===== src/rtl/dec.sv =====
// Decode stage: turns raw RV32I words into exm operands, tracks in-flight
// destination registers and stalls fetch on read-after-write hazards.
module dec (
  input  logic        clk_i,
  input  logic        rst_i,
  input  logic        input_valid_i,
  output logic        input_ready_o,
  input  logic [31:0] pc_i,
  input  logic [31:0] instr_i,
  output logic [4:0]  rf_addr1_o,
  output logic [4:0]  rf_addr2_o,
  input  logic [31:0] rf_data1_i,
  input  logic [31:0] rf_data2_i,
  input  logic        wb_valid_i,
  input  logic [4:0]  wb_addr_i,
  input  logic        branch_i,
  input  logic        output_ready_i,
  output logic        output_valid_o,
  output logic [31:0] pc_o,
  output logic [31:0] instr_o,
  output logic [31:0] param1_o,
  output logic [31:0] param2_o,
  output logic [31:0] param3_o,
  output logic        illegal_o
);

  localparam logic [6:0] OPC_OP     = 7'b0110011;
  localparam logic [6:0] OPC_OP_IMM = 7'b0010011;
  localparam logic [6:0] OPC_LOAD   = 7'b0000011;
  localparam logic [6:0] OPC_JALR   = 7'b1100111;
  localparam logic [6:0] OPC_STORE  = 7'b0100011;
  localparam logic [6:0] OPC_BRANCH = 7'b1100011;
  localparam logic [6:0] OPC_LUI    = 7'b0110111;
  localparam logic [6:0] OPC_AUIPC  = 7'b0010111;
  localparam logic [6:0] OPC_JAL    = 7'b1101111;

  // Immediate builders, all sign-extended to 32 bits
  function automatic logic signed [31:0] imm_i(input logic [31:0] ins);
    return {{20{ins[31]}}, ins[31:20]};
  endfunction

  function automatic logic signed [31:0] imm_s(input logic [31:0] ins);
    return {{20{ins[31]}}, ins[31:25], ins[11:7]};
  endfunction

  function automatic logic signed [31:0] imm_b(input logic [31:0] ins);
    return {{19{ins[31]}}, ins[31], ins[7], ins[30:25], ins[11:8], 1'b0};
  endfunction

  function automatic logic signed [31:0] imm_u(input logic [31:0] ins);
    return {ins[31:12], 12'b0};
  endfunction

  function automatic logic signed [31:0] imm_j(input logic [31:0] ins);
    return {{11{ins[31]}}, ins[31], ins[19:12], ins[20], ins[30:21], 1'b0};
  endfunction

  logic [6:0]         w_opcode;
  logic [4:0]         w_rs1;
  logic [4:0]         w_rs2;
  logic [4:0]         w_rd;
  logic               w_use_rs1;
  logic               w_use_rs2;
  logic               w_wr_rd;
  logic               w_illegal;
  logic signed [31:0] w_p1;
  logic signed [31:0] w_p2;
  logic signed [31:0] w_p3;
  logic [4:0]         w_rd_eff;
  logic               w_hazard;
  logic               w_stage_free;
  logic               w_accept;
  logic               w_leave;
  logic [31:0]        w_pending_nxt;

  logic               r_vld_p1;
  logic [31:0]        r_pc_p1;
  logic [31:0]        r_instr_p1;
  logic signed [31:0] r_param1_p1;
  logic signed [31:0] r_param2_p1;
  logic signed [31:0] r_param3_p1;
  logic               r_illegal_p1;
  logic [4:0]         r_rd_p1;
  logic [31:0]        r_pending;

  assign w_opcode   = instr_i[6:0];
  assign w_rs1      = instr_i[19:15];
  assign w_rs2      = instr_i[24:20];
  assign w_rd       = instr_i[11:7];
  assign rf_addr1_o = w_rs1;
  assign rf_addr2_o = w_rs2;

  // ---- stage p0: combinational decode of the incoming word ----

  // Classify the opcode: which sources it reads, whether it writes rd, and its operands
  always_comb begin
    w_use_rs1 = 1'b0;
    w_use_rs2 = 1'b0;
    w_wr_rd   = 1'b0;
    w_illegal = 1'b0;
    w_p1      = '0;
    w_p2      = '0;
    w_p3      = '0;
    unique case (w_opcode)
      OPC_OP: begin
        w_use_rs1 = 1'b1;
        w_use_rs2 = 1'b1;
        w_wr_rd   = 1'b1;
        w_p1      = rf_data1_i;
        w_p2      = rf_data2_i;
      end
      OPC_OP_IMM, OPC_LOAD, OPC_JALR: begin
        w_use_rs1 = 1'b1;
        w_wr_rd   = 1'b1;
        w_p1      = rf_data1_i;
        w_p2      = imm_i(instr_i);
      end
      OPC_STORE: begin
        w_use_rs1 = 1'b1;
        w_use_rs2 = 1'b1;
        w_p1      = rf_data1_i;
        w_p2      = imm_s(instr_i);
        w_p3      = rf_data2_i;
      end
      OPC_BRANCH: begin
        w_use_rs1 = 1'b1;
        w_use_rs2 = 1'b1;
        w_p1      = rf_data1_i;
        w_p2      = rf_data2_i;
        w_p3      = imm_b(instr_i);
      end
      OPC_LUI: begin
        w_wr_rd   = 1'b1;
        w_p2      = imm_u(instr_i);
      end
      OPC_AUIPC: begin
        w_wr_rd   = 1'b1;
        w_p1      = pc_i;
        w_p2      = imm_u(instr_i);
      end
      OPC_JAL: begin
        w_wr_rd   = 1'b1;
        w_p1      = pc_i;
        w_p2      = imm_j(instr_i);
      end
      default: begin
        w_illegal = 1'b1;
      end
    endcase
  end

  // rd as tracked by the scoreboard; x0 collapses to "no destination"
  assign w_rd_eff = (w_wr_rd && (w_rd != 5'd0)) ? w_rd : 5'd0;

  // A source is busy if pending and not being written back right now (write-first
  // register file), or if it is the destination of the word sitting in the output stage
  always_comb begin
    w_hazard = 1'b0;
    if (w_use_rs1 && (w_rs1 != 5'd0)) begin
      if ((r_pending[w_rs1] && !(wb_valid_i && (wb_addr_i == w_rs1))) ||
          (r_vld_p1 && (r_rd_p1 == w_rs1)))
        w_hazard = 1'b1;
    end
    if (w_use_rs2 && (w_rs2 != 5'd0)) begin
      if ((r_pending[w_rs2] && !(wb_valid_i && (wb_addr_i == w_rs2))) ||
          (r_vld_p1 && (r_rd_p1 == w_rs2)))
        w_hazard = 1'b1;
    end
  end

  assign w_stage_free  = !r_vld_p1 || output_ready_i;
  assign input_ready_o = w_stage_free && !w_hazard && !branch_i;
  assign w_accept      = input_valid_i && input_ready_o;
  assign w_leave       = r_vld_p1 && output_ready_i && !branch_i;

  // Scoreboard update: writeback clears first so a same-register issue wins
  always_comb begin
    w_pending_nxt = r_pending;
    if (wb_valid_i)
      w_pending_nxt[wb_addr_i] = 1'b0;
    if (w_leave && (r_rd_p1 != 5'd0))
      w_pending_nxt[r_rd_p1] = 1'b1;
    w_pending_nxt[0] = 1'b0;
  end

  // Pending-register vector
  always_ff @(posedge clk_i) begin
    if (!rst_i)
      r_pending <= '0;
    else
      r_pending <= w_pending_nxt;
  end

  // ---- stage p1: registered output toward exm ----

  // One-deep output register: flush, load on accept, drain on handshake, else hold
  always_ff @(posedge clk_i) begin
    if (!rst_i) begin
      r_vld_p1     <= 1'b0;
      r_illegal_p1 <= 1'b0;
      r_pc_p1      <= '0;
      r_instr_p1   <= '0;
      r_param1_p1  <= '0;
      r_param2_p1  <= '0;
      r_param3_p1  <= '0;
      r_rd_p1      <= '0;
    end else if (branch_i) begin
      r_vld_p1     <= 1'b0;
      r_illegal_p1 <= 1'b0;
    end else if (w_accept) begin
      r_vld_p1     <= 1'b1;
      r_illegal_p1 <= w_illegal;
      r_pc_p1      <= pc_i;
      r_instr_p1   <= instr_i;
      r_param1_p1  <= w_p1;
      r_param2_p1  <= w_p2;
      r_param3_p1  <= w_p3;
      r_rd_p1      <= w_rd_eff;
    end else if (output_ready_i) begin
      r_vld_p1     <= 1'b0;
      r_illegal_p1 <= 1'b0;
    end
  end

  assign output_valid_o = r_vld_p1;
  assign pc_o           = r_pc_p1;
  assign instr_o        = r_instr_p1;
  assign param1_o       = r_param1_p1;
  assign param2_o       = r_param2_p1;
  assign param3_o       = r_param3_p1;
  assign illegal_o      = r_illegal_p1;

endmodule


===== config.mk =====
export PLATFORM = asap7
export DESIGN_NAME = dec
export DESIGN_NICKNAME = d
export VERILOG_FILES = /design/src/rtl/dec.sv
export SDC_FILE = /design/constraint.sdc
export NUM_CORES = 1
export LEC_CHECK = 0
export BUFFER_PORTS_ARGS = -buffer_cell BUFx2_ASAP7_75t_R
export CORE_ASPECT_RATIO = 1.5
export CORE_MARGIN = 1
export CORE_UTILIZATION = 30
export CORNER = TC
export DETAILED_ROUTE_END_ITERATION = 7
export HOLD_SLACK_MARGIN = 10.0
export SLEW_MARGIN = 40
export SYNTH_ARGS = -nofsm -noshare
export SYNTH_HDL_FRONTEND = slang
export SYNTH_SLANG_ARGS = --single-unit
export TNS_END_PERCENT = 30

===== constraint.sdc =====
# times in ps, capacitances in fF
create_clock -name clk_i -period 390 [get_ports clk_i]
set_input_delay 19.5 -clock clk_i [delete_from_list [all_inputs] [get_ports clk_i]]
set_output_delay 19.5 -clock clk_i [all_outputs]
set_load 1 [all_outputs]

==> flow_summary.ini, run 1 <==
[routing]
routed_wl_um = 5333
drt-m2-wl_um = 1899
m4WireLength_um = 512
highest_layer = M5
via_per_inst = 7.268
vias = 14510
firstDrtPassIters = 6
antenna_left = 0
drc = 0
dr_wl_m3_um = 2698
wire_per_inst_um = 2.672
drtIter0Drc = 267

[synthesis]
ys_seq_area_share_pct = 37.19
yosysMostFrequentCell = INVx1
synthTopCellsByArea = DFFHQNx1 (37%), OA211x2 (10%), OR3x1 (6.8%)
syn_area_per_cell_um2 = 0.1247
yosysTopAreaCell = DFFHQNx1
ys_seq_elements = 198
synth_cells = 1245
synth_top_area_share_pct = 37.19
synthesis.area_um2 = 155.2
ys.flop_type = DFFHQNx1
ys_types = 34
synth_top_cells_by_count = INVx1 (205), DFFHQNx1 (198), OA211x2 (134)
syn-num-nets = 1384
synthArstFlopShare_pct = 0
yosys_warnings = 1

[global_route]
globalRouteOverflowTotal = 0
grt_pass1_vias = 13030
track_usage_pct = 10.10
grt_pass1_wl_um = 7681
grt_max_degree = 146

[floorplan]
start_util_pct = 30.43
rows = 102
dieWidth_um = 20.57
io_pins = 312
dieHeight_um = 29.86
dieArea_um2 = 614.3
core_um2 = 510.1

[setup_path]
regToRegStartpoint = r_pending[27]
crit_start = r_pending[27]
cp-end-kind = primary output
crit_end = input_ready_o
worst-r2r-setup-slack_ps = -32
crit_arrival_ps = 404
startpoint_type = flop
cp.required_ps = 371
reg2reg_depth = 13
regToRegEndpoint = param1_o[26]
worstSetupPathType = reg2out
crit_fanout = 2

[clock_network]
cts_buffers = 17
cts_sinks = 198
htreeDepth = 4
cts_tree = done
insertion_delay_ps = 82
clk_pin_slew_ps = 15
cts-root-buf = BUFx8
clockBufferDepth = 2

[power]
p_switching_uw = 436.5
power_frac_seq_pct = 40.6
switching_share_pct = 27.07
ir_drop_v = 0.004135
p_leak_uw = 0.2053
p_int_uw = 1176
power_uw = 1612
comb_power_share_pct = 18.9
power_density_mw_per_mm2 = 7600
clkPwrFrac_pct = 40.6

[timing]
fmax_mhz = 2359
worst-slew-pin-transition_ps = 163.2
min_period_over_period_pct = 108.7
relSlewSlack_pct = 48.99
setup_viol = 148
hold_viol = 0
fin_ws_ps = -33.90
setup-tns-final_ps = -2655
rsz0062_at_grt = true
slew_violations = 0
post-route-min-period_ps = 423.9
finClkSkew_ps = 6.573

[layout]
fill_cells = 2483
nNetsFinal = 1919
finalCoreUtilization_pct = 41.59
drive_gt1_share_pct = 51.34
syn2layout_area_growth_pct = 36.65
final_cells = 1996
diodes = 0

[place]
io_buffers = 311
placed_cells = 1694
hpwlAfterDp_um = 3774
pre_cts_ws_ps = 1.996
gp_congestion = 0.5848

[status]
status = complete, but fails checks
failed_checks = negative setup slack

[worst_hold_path]
hold_class = in2reg

[flow_run]
maxCapViolations = 0
layer usage:
metal | vias to the layer above | global-route usage, %
M7 | - | 0
M6 | 0 | 0
M5 | 0 | 3.325
M4 | 209 | 3.072
M3 | 1054 | 21.54
M2 | 7834 | 21.05
M1 | 5409 | -
layout make-up:
type                       instances  area (µm²)  area share [%]
tap                              204       5.949           2.804
clock buffer                      21       6.459           3.045
inverter                         205       8.996           4.241
sequential                       198       57.74           27.22
timing repair buffer             640       52.28           24.65
clock inverter                    10       2.012          0.9485
multi-input combinational        718       78.69           37.10
how the worst min path moves through the flow:
| stage | cells after the start | to | slack, ps | start |
|---|---|---|---|---|
| after CTS | 4 | instr_o[7] | 10 | instr_i[7] |
| after detailed placement | 3 | param3_o[27] | 55 | rf_data2_i[27] |
| after global placement | 3 | param2_o[12] | 55 | rf_data2_i[12] |
| final | 4 | param1_o[6] | 15 | rf_data1_i[6] |
| after global routing | 4 | instr_o[10] | 11 | instr_i[10] |
| after floorplan | 2 | param2_o[12] | 31 | instr_i[12] |
power by group through the flow:
stage	clock, µW	sequential (µW)	combinational, µW
6_report	654	654	304
5_1_grt	677	654	318
4_1_cts	659	655	295
3_5_place_dp	0	673	255
3_3_place_gp	0	673	253
2_1_floorplan	0	672	161
metrics by stage:
stage | hold slack, ps | area [µm²]
global placement | 55.09 | 180.2
global route | 10.89 | 212.1
CTS | 10.50 | 207.1
finish | 15.26 | 212.1
floorplan | 31.01 | 155.2
detailed placement | 54.70 | 180.2
timing repair:
action	in CTS	in global routing
endpoints found under the setup margin	1	131
gates resized for setup	5	45
setup buffers	6	15
hold buffers	239	0
hold endpoints to repair	166	0
cloned	1	8
pin swaps	4	34
placed cells by master (no fill, tap or decap), types with 2 or more instances in the layout:
cell | netlist | layout
AO21x1 | 71 | 71
XNOR2x2 | 9 | 9
BUFx16f | 0 | 19
OA21x2 | 31 | 31
BUFx6f | 9 | 24
INVx6 | 0 | 4
BUFx3 | 11 | 50
OR2x2 | 8 | 8
BUFx12f | 0 | 12
NOR2x1 | 37 | 37
DFFHQNx1 | 198 | 198
BUFx24 | 0 | 2
AO222x2 | 7 | 7
INVx3 | 0 | 2
AND3x1 | 38 | 37
OR3x1 | 120 | 120
AO221x1 | 12 | 12
AOI22x1 | 11 | 11
AND4x1 | 20 | 20
OAI21x1 | 5 | 5
OR5x1 | 4 | 4
INVx1 | 205 | 204
OA211x2 | 134 | 134
OR4x1 | 9 | 9
AND2x2 | 48 | 48
XOR2x2 | 7 | 7
AOI221x1 | 44 | 44
AO22x1 | 39 | 39
BUFx4f | 0 | 3
BUFx2 | 104 | 549
AOI21x1 | 11 | 11
NAND2x1 | 45 | 45
CKINVDCx6p67 | 0 | 2
registers in the layout, indices dropped and copies added (netlist names):
signal          flops
r_pending          31
r_rd_p1             5
param2_o           32
param1_o           32
instr_o            32
illegal_o           1
param3_o           32
output_valid_o      1
pc_o               32
logic make-up (layout without fill, tap and decap cells):
group | after synthesis | in the layout | share of synthesized area [%]
AOI/OAI and AO/OA | 369 | 369 | 29.77
DFF | 198 | 198 | 37.19
and+or+nand+nor | 333 | 333 | 19.25
buffers and inverters | 329 | 876 | 12.13
xor gates and xnor gates | 16 | 16 | 1.653
critical path: stages, from the launching register on:
cell      delay (ps)
DFFHQNx1          63
NAND2x1           12
OA211x2           36
OR4x1             37
OA211x2           39
AO21x1            27
AO211x2           31
BUFx12f           19
OR3x1             29
INVx1             10
BUFx3             19
(Power assumes the default switching activity.)
==> run 2: changes to the inputs <==
--- a/config.mk
+++ b/config.mk
@@ -5,7 +5,7 @@
 export SDC_FILE = /design/constraint.sdc
 export NUM_CORES = 1
 export LEC_CHECK = 0
-export BUFFER_PORTS_ARGS = -buffer_cell BUFx2_ASAP7_75t_R
+export BUFFER_PORTS_ARGS = -buffer_cell BUFx4_ASAP7_75t_R
 export CORE_ASPECT_RATIO = 1.5
 export CORE_MARGIN = 1
 export CORE_UTILIZATION = 30
==> flow_summary.ini, run 2 (synthesized netlist as in run 1, its figures left out) <==
[status]
status = complete, but fails checks
failed_checks = negative setup slack

[layout]
diodes = 0
finalCoreUtilization_pct = 43.02
final_cells = 1971
nNetsFinal = 1893
final_cell_mix = BUFx4 (311), BUFx2 (210), INVx1 (204)
final_common_cell = BUFx4
syn2layout_area_growth_pct = 41.37
drive_gt1_share_pct = 50.59

[routing]
drtIter0Drc = 308
vias = 14290
firstDrtPassIters = 4
m4WireLength_um = 485
antenna_left = 0
routed_wl_um = 5335
via_per_inst = 7.249
drt-m2-wl_um = 1926
drc = 0
wire_per_inst_um = 2.707
dr_wl_m3_um = 2653

[setup_path]
critPathSlowestCell = DFFHQNx1
worstPathCellList = NAND2x1, OA211x2, OR3x1, AO32x1, OA211x2, AO211x2, BUFx6f, OR3x1, INVx1, BUFx4f
cp-end-kind = primary output
cp.required_ps = 371
startpoint_type = flop
crit_fanout = 3
worstSetupPathType = reg2out
crit_arrival_ps = 409
crit_path_max_incr_delay_ps = 63

[flow_run]
maxCapViolations = 0

[worst_hold_path]
hold_class = in2reg

[floorplan]
dieHeight_um = 29.86
core_um2 = 510.1
io_pins = 312
start_util_pct = 30.43
rows = 102
dieArea_um2 = 614.3
dieWidth_um = 20.57

[clock_network]
clockBufferDepth = 2
cts_sinks = 198
insertion_delay_ps = 82
htreeDepth = 4
clk_pin_slew_ps = 16
cts-root-buf = BUFx8
cts_buffers = 17
cts_tree = done

[global_route]
grt_pass1_wl_um = 7657
globalRouteOverflowTotal = 0
track_usage_pct = 9.993
grt_pass1_vias = 12970
grt_max_degree = 86

[power]
p_leak_uw = 0.2219
power_density_mw_per_mm2 = 7500
ir_drop_v = 0.003966

[place]
gp_congestion = 0.5944
io_buffers = 311
placed_cells = 1689
hpwlAfterDp_um = 3802
pre_cts_ws_ps = 1.522

[timing]
fin_ws_ps = -38.19
slew_violations = 0
setup-tns-final_ps = -1756
hold_slack_ps = 12.82
relSlewSlack_pct = 45.47
worst-slew-pin-transition_ps = 174.5
post-route-min-period_ps = 428.2
rsz0062_at_grt = true
setup_viol = 138
hold_viol = 0
min_period_over_period_pct = 109.8
finClkSkew_ps = 7.794
fmax_mhz = 2335
==> run 2: changes by cell type in the layout (fill, tap and decap cells not counted), sizes merged <==
| cell | before | now |
|---|---|---|
| AND2 | 49 | 51 |
| BUF | 661 | 634 |
==> run 2: stage by stage <==
step / area, µm² / total power (µW)
floorplan: 155.2 / 832.9
global placement: 189.1 / 960.1
detailed placement: 189.1 / 960.7
CTS: 213.7 / 1638
global route: 219.5 / 1685
finish: 219.5 / 1646
==> run 2: timing repair <==
item                                    4_1_cts  5_1_grt
gates cloned                                  0       15
endpoints found under the setup margin        1       98
pin swaps                                     3       35
gates resized for setup                       3       49
hold endpoints to repair                    134        3
setup buffers                                 6       20
hold buffers                                212        3
==> run 2: report_power, final <==
part / internal, µW / switching [µW] / total [µW]
logic: 193 / 145 / 338
clock network: 377 / 277 / 654
registers: 643 / 11.9 / 654
==> run 2: worst paths after layout <==
path / start / endpoint / slack [ps] / cells past startpoint
max: r_pending[15] / input_ready_o / -38 / 10
min: instr_i[17] / param2_o[17] / 13 / 5
max reg2reg: r_rd_p1[3] / param3_o[13] / -31 / 12
min reg2reg: param3_o[21] / param3_o[21] / 61 / 1
==> run 2: metal layers <==
layer,up-vias,global-route usage (%),share of wire [%]
M7,-,0.1089,0.11
M6,2,0,0
M5,2,3.944,4.9
M4,191,2.727,9.1
M3,1019,20.72,50
M2,7713,21.19,36
M1,5360,-,-
==> run 2: critical path: cells and delay by family (launching register included) <==
kind / cells / cell delay (ps)
AOI/OAI and AO/OA: 4 / 134
buffers and inverters: 3 / 51
DFF: 1 / 63
and+or+nand+nor: 3 / 77
==> run 2: cell type report <==
cell class,instances,area [µm²]
clock buffer,22,6.576
timing repair buffer,612,59.22
inverter,205,8.981
tap,204,5.949
multi-input combinational,720,78.99
clock inverter,10,1.997
sequential,198,57.74
fill,2519,290.6
==> run 3: changes to the inputs <==
--- a/config.mk
+++ b/config.mk
@@ -11,6 +11,7 @@
 export CORE_UTILIZATION = 30
 export CORNER = TC
 export DETAILED_ROUTE_END_ITERATION = 7
+export GPL_TIMING_DRIVEN = 0
 export HOLD_SLACK_MARGIN = 10.0
 export SLEW_MARGIN = 40
 export SYNTH_ARGS = -nofsm -noshare
==> flow_summary.ini, run 3 (synthesized netlist as in run 1, its figures left out) <==
[status]
status = complete, but fails checks
failed_checks = negative setup slack

[setup_path]
crit_fanout = 3
startpoint_type = flop
crit_arrival_ps = 399
worstSetupPathType = reg2out
cp.required_ps = 371
cp-end-kind = primary output

[routing]
firstDrtPassIters = 6
via_per_inst = 7.285
routed_wl_um = 5459
vias = 14560
antenna_left = 0
drc = 0
drtIter0Drc = 249
wire_per_inst_um = 2.732

[timing]
min_period_over_period_pct = 107.2
slew_violations = 0
post-route-min-period_ps = 418.1
setup_viol = 54
worst-slew-pin-transition_ps = 86.39
fin_ws_ps = -28.11
hold_viol = 0
rsz0062_at_grt = true
relSlewSlack_pct = 73.00
finClkSkew_ps = 9.175
fmax_mhz = 2392
hold_slack_ps = 11.54

[power]
power_density_mw_per_mm2 = 7457
power_uw = 1621
p_leak_uw = 0.2152
ir_drop_v = 0.003959

[layout]
final_cell_mix = BUFx4 (303), BUFx2 (287), INVx1 (205)
fin_area_um2 = 217.4
diodes = 0
final_common_cell = BUFx4
syn2layout_area_growth_pct = 40.08
finalCoreUtilization_pct = 42.63
drive_gt1_share_pct = 51.28
final_cells = 1998
nNetsFinal = 1920

[global_route]
globalRouteOverflowTotal = 0
grt_pass1_wl_um = 7976
grt_max_degree = 21
track_usage_pct = 10.53
grt_pass1_vias = 13650

[floorplan]
dieWidth_um = 20.57
io_pins = 312
dieArea_um2 = 614.3
core_um2 = 510.1
start_util_pct = 30.43
rows = 102
dieHeight_um = 29.86

[clock_network]
cts_buffers = 17
cts_sinks = 198
clk_pin_slew_ps = 17
htreeDepth = 4
clockBufferDepth = 2
cts-root-buf = BUFx8
insertion_delay_ps = 83
cts_tree = done

[flow_run]
maxCapViolations = 0

[place]
placed_cell_area_um2 = 192.1
io_buffers = 303
gp_congestion = 0.6080
placed_cells = 1752
hpwlAfterDp_um = 4261

[worst_hold_path]
hold_class = in2reg
## run 3: cell types whose count changed in the layout (fill, tap and decap cells not counted), sizes merged
| cell | change |
|---|---|
| AND2 | -2 |
| BUF | +25 |
| INV | +4 |
## run 3: power breakdown
part,total (µW),internal (µW),switching (µW)
clock,639,344,295
combinational,329,184,145
sequential,654,642,12.0
total,1620,1170,452
## run 3: area by class of cell
cell class	count	area, µm²
multi-input combinational	718	78.67
timing repair buffer	517	46.93
clock buffer	18	5.745
clock inverter	14	2.581
sequential	198	57.74
tap	204	5.949
buffer	124	10.86
inverter	205	8.967
fill	2599	292.7
## run 3: what timing repair did
item                                    4_1_cts  5_1_grt
setup buffers                                17        0
gates resized for setup                      21       10
gates cloned                                  1        0
endpoints found under the setup margin      168      124
pin swaps                                     8        3
hold buffers                                192        4
hold endpoints to repair                    113        4
## run 3: stage by stage
stage	worst slack (ps)	TNS, ps
after floorplan	4.392	0
after global placement	-60.94	-8177
after global routing	-37.02	-868.3
final	-28.11	-485.1
after detailed placement	-65.37	-8709
after CTS	-30.27	-471.3
## run 3: worst max-delay path, cell delays in order (launching register included)
cell and delay [ps]:
DFFHQNx1 65, NAND2x1 12, OA211x2 36, OR3x1 29, AO32x1 34, OA211x2 36, AO211x2 31, BUFx6f 19
OR3x1 26, INVx1 11, BUFx4f 18
## run 3: layer usage
metal	track usage (%)	wire length, µm	share of wire [%]
M6	0	0	0
M5	3.534	256	4.7
M3	22.74	2749	50
M4	3.430	565	10
M2	21.38	1887	35
M7	0	0	0
## run 3: final timing paths
kind | from | to | slack, ps | depth (start not counted)
hold reg to reg | param3_o[18] | param3_o[18] | 61 | 1
hold / removal | instr_i[19] | instr_o[19] | 12 | 3
setup / recovery | r_pending[3] | input_ready_o | -28 | 10
setup reg to reg | r_pending[3] | pc_o[27] | -14 | 11
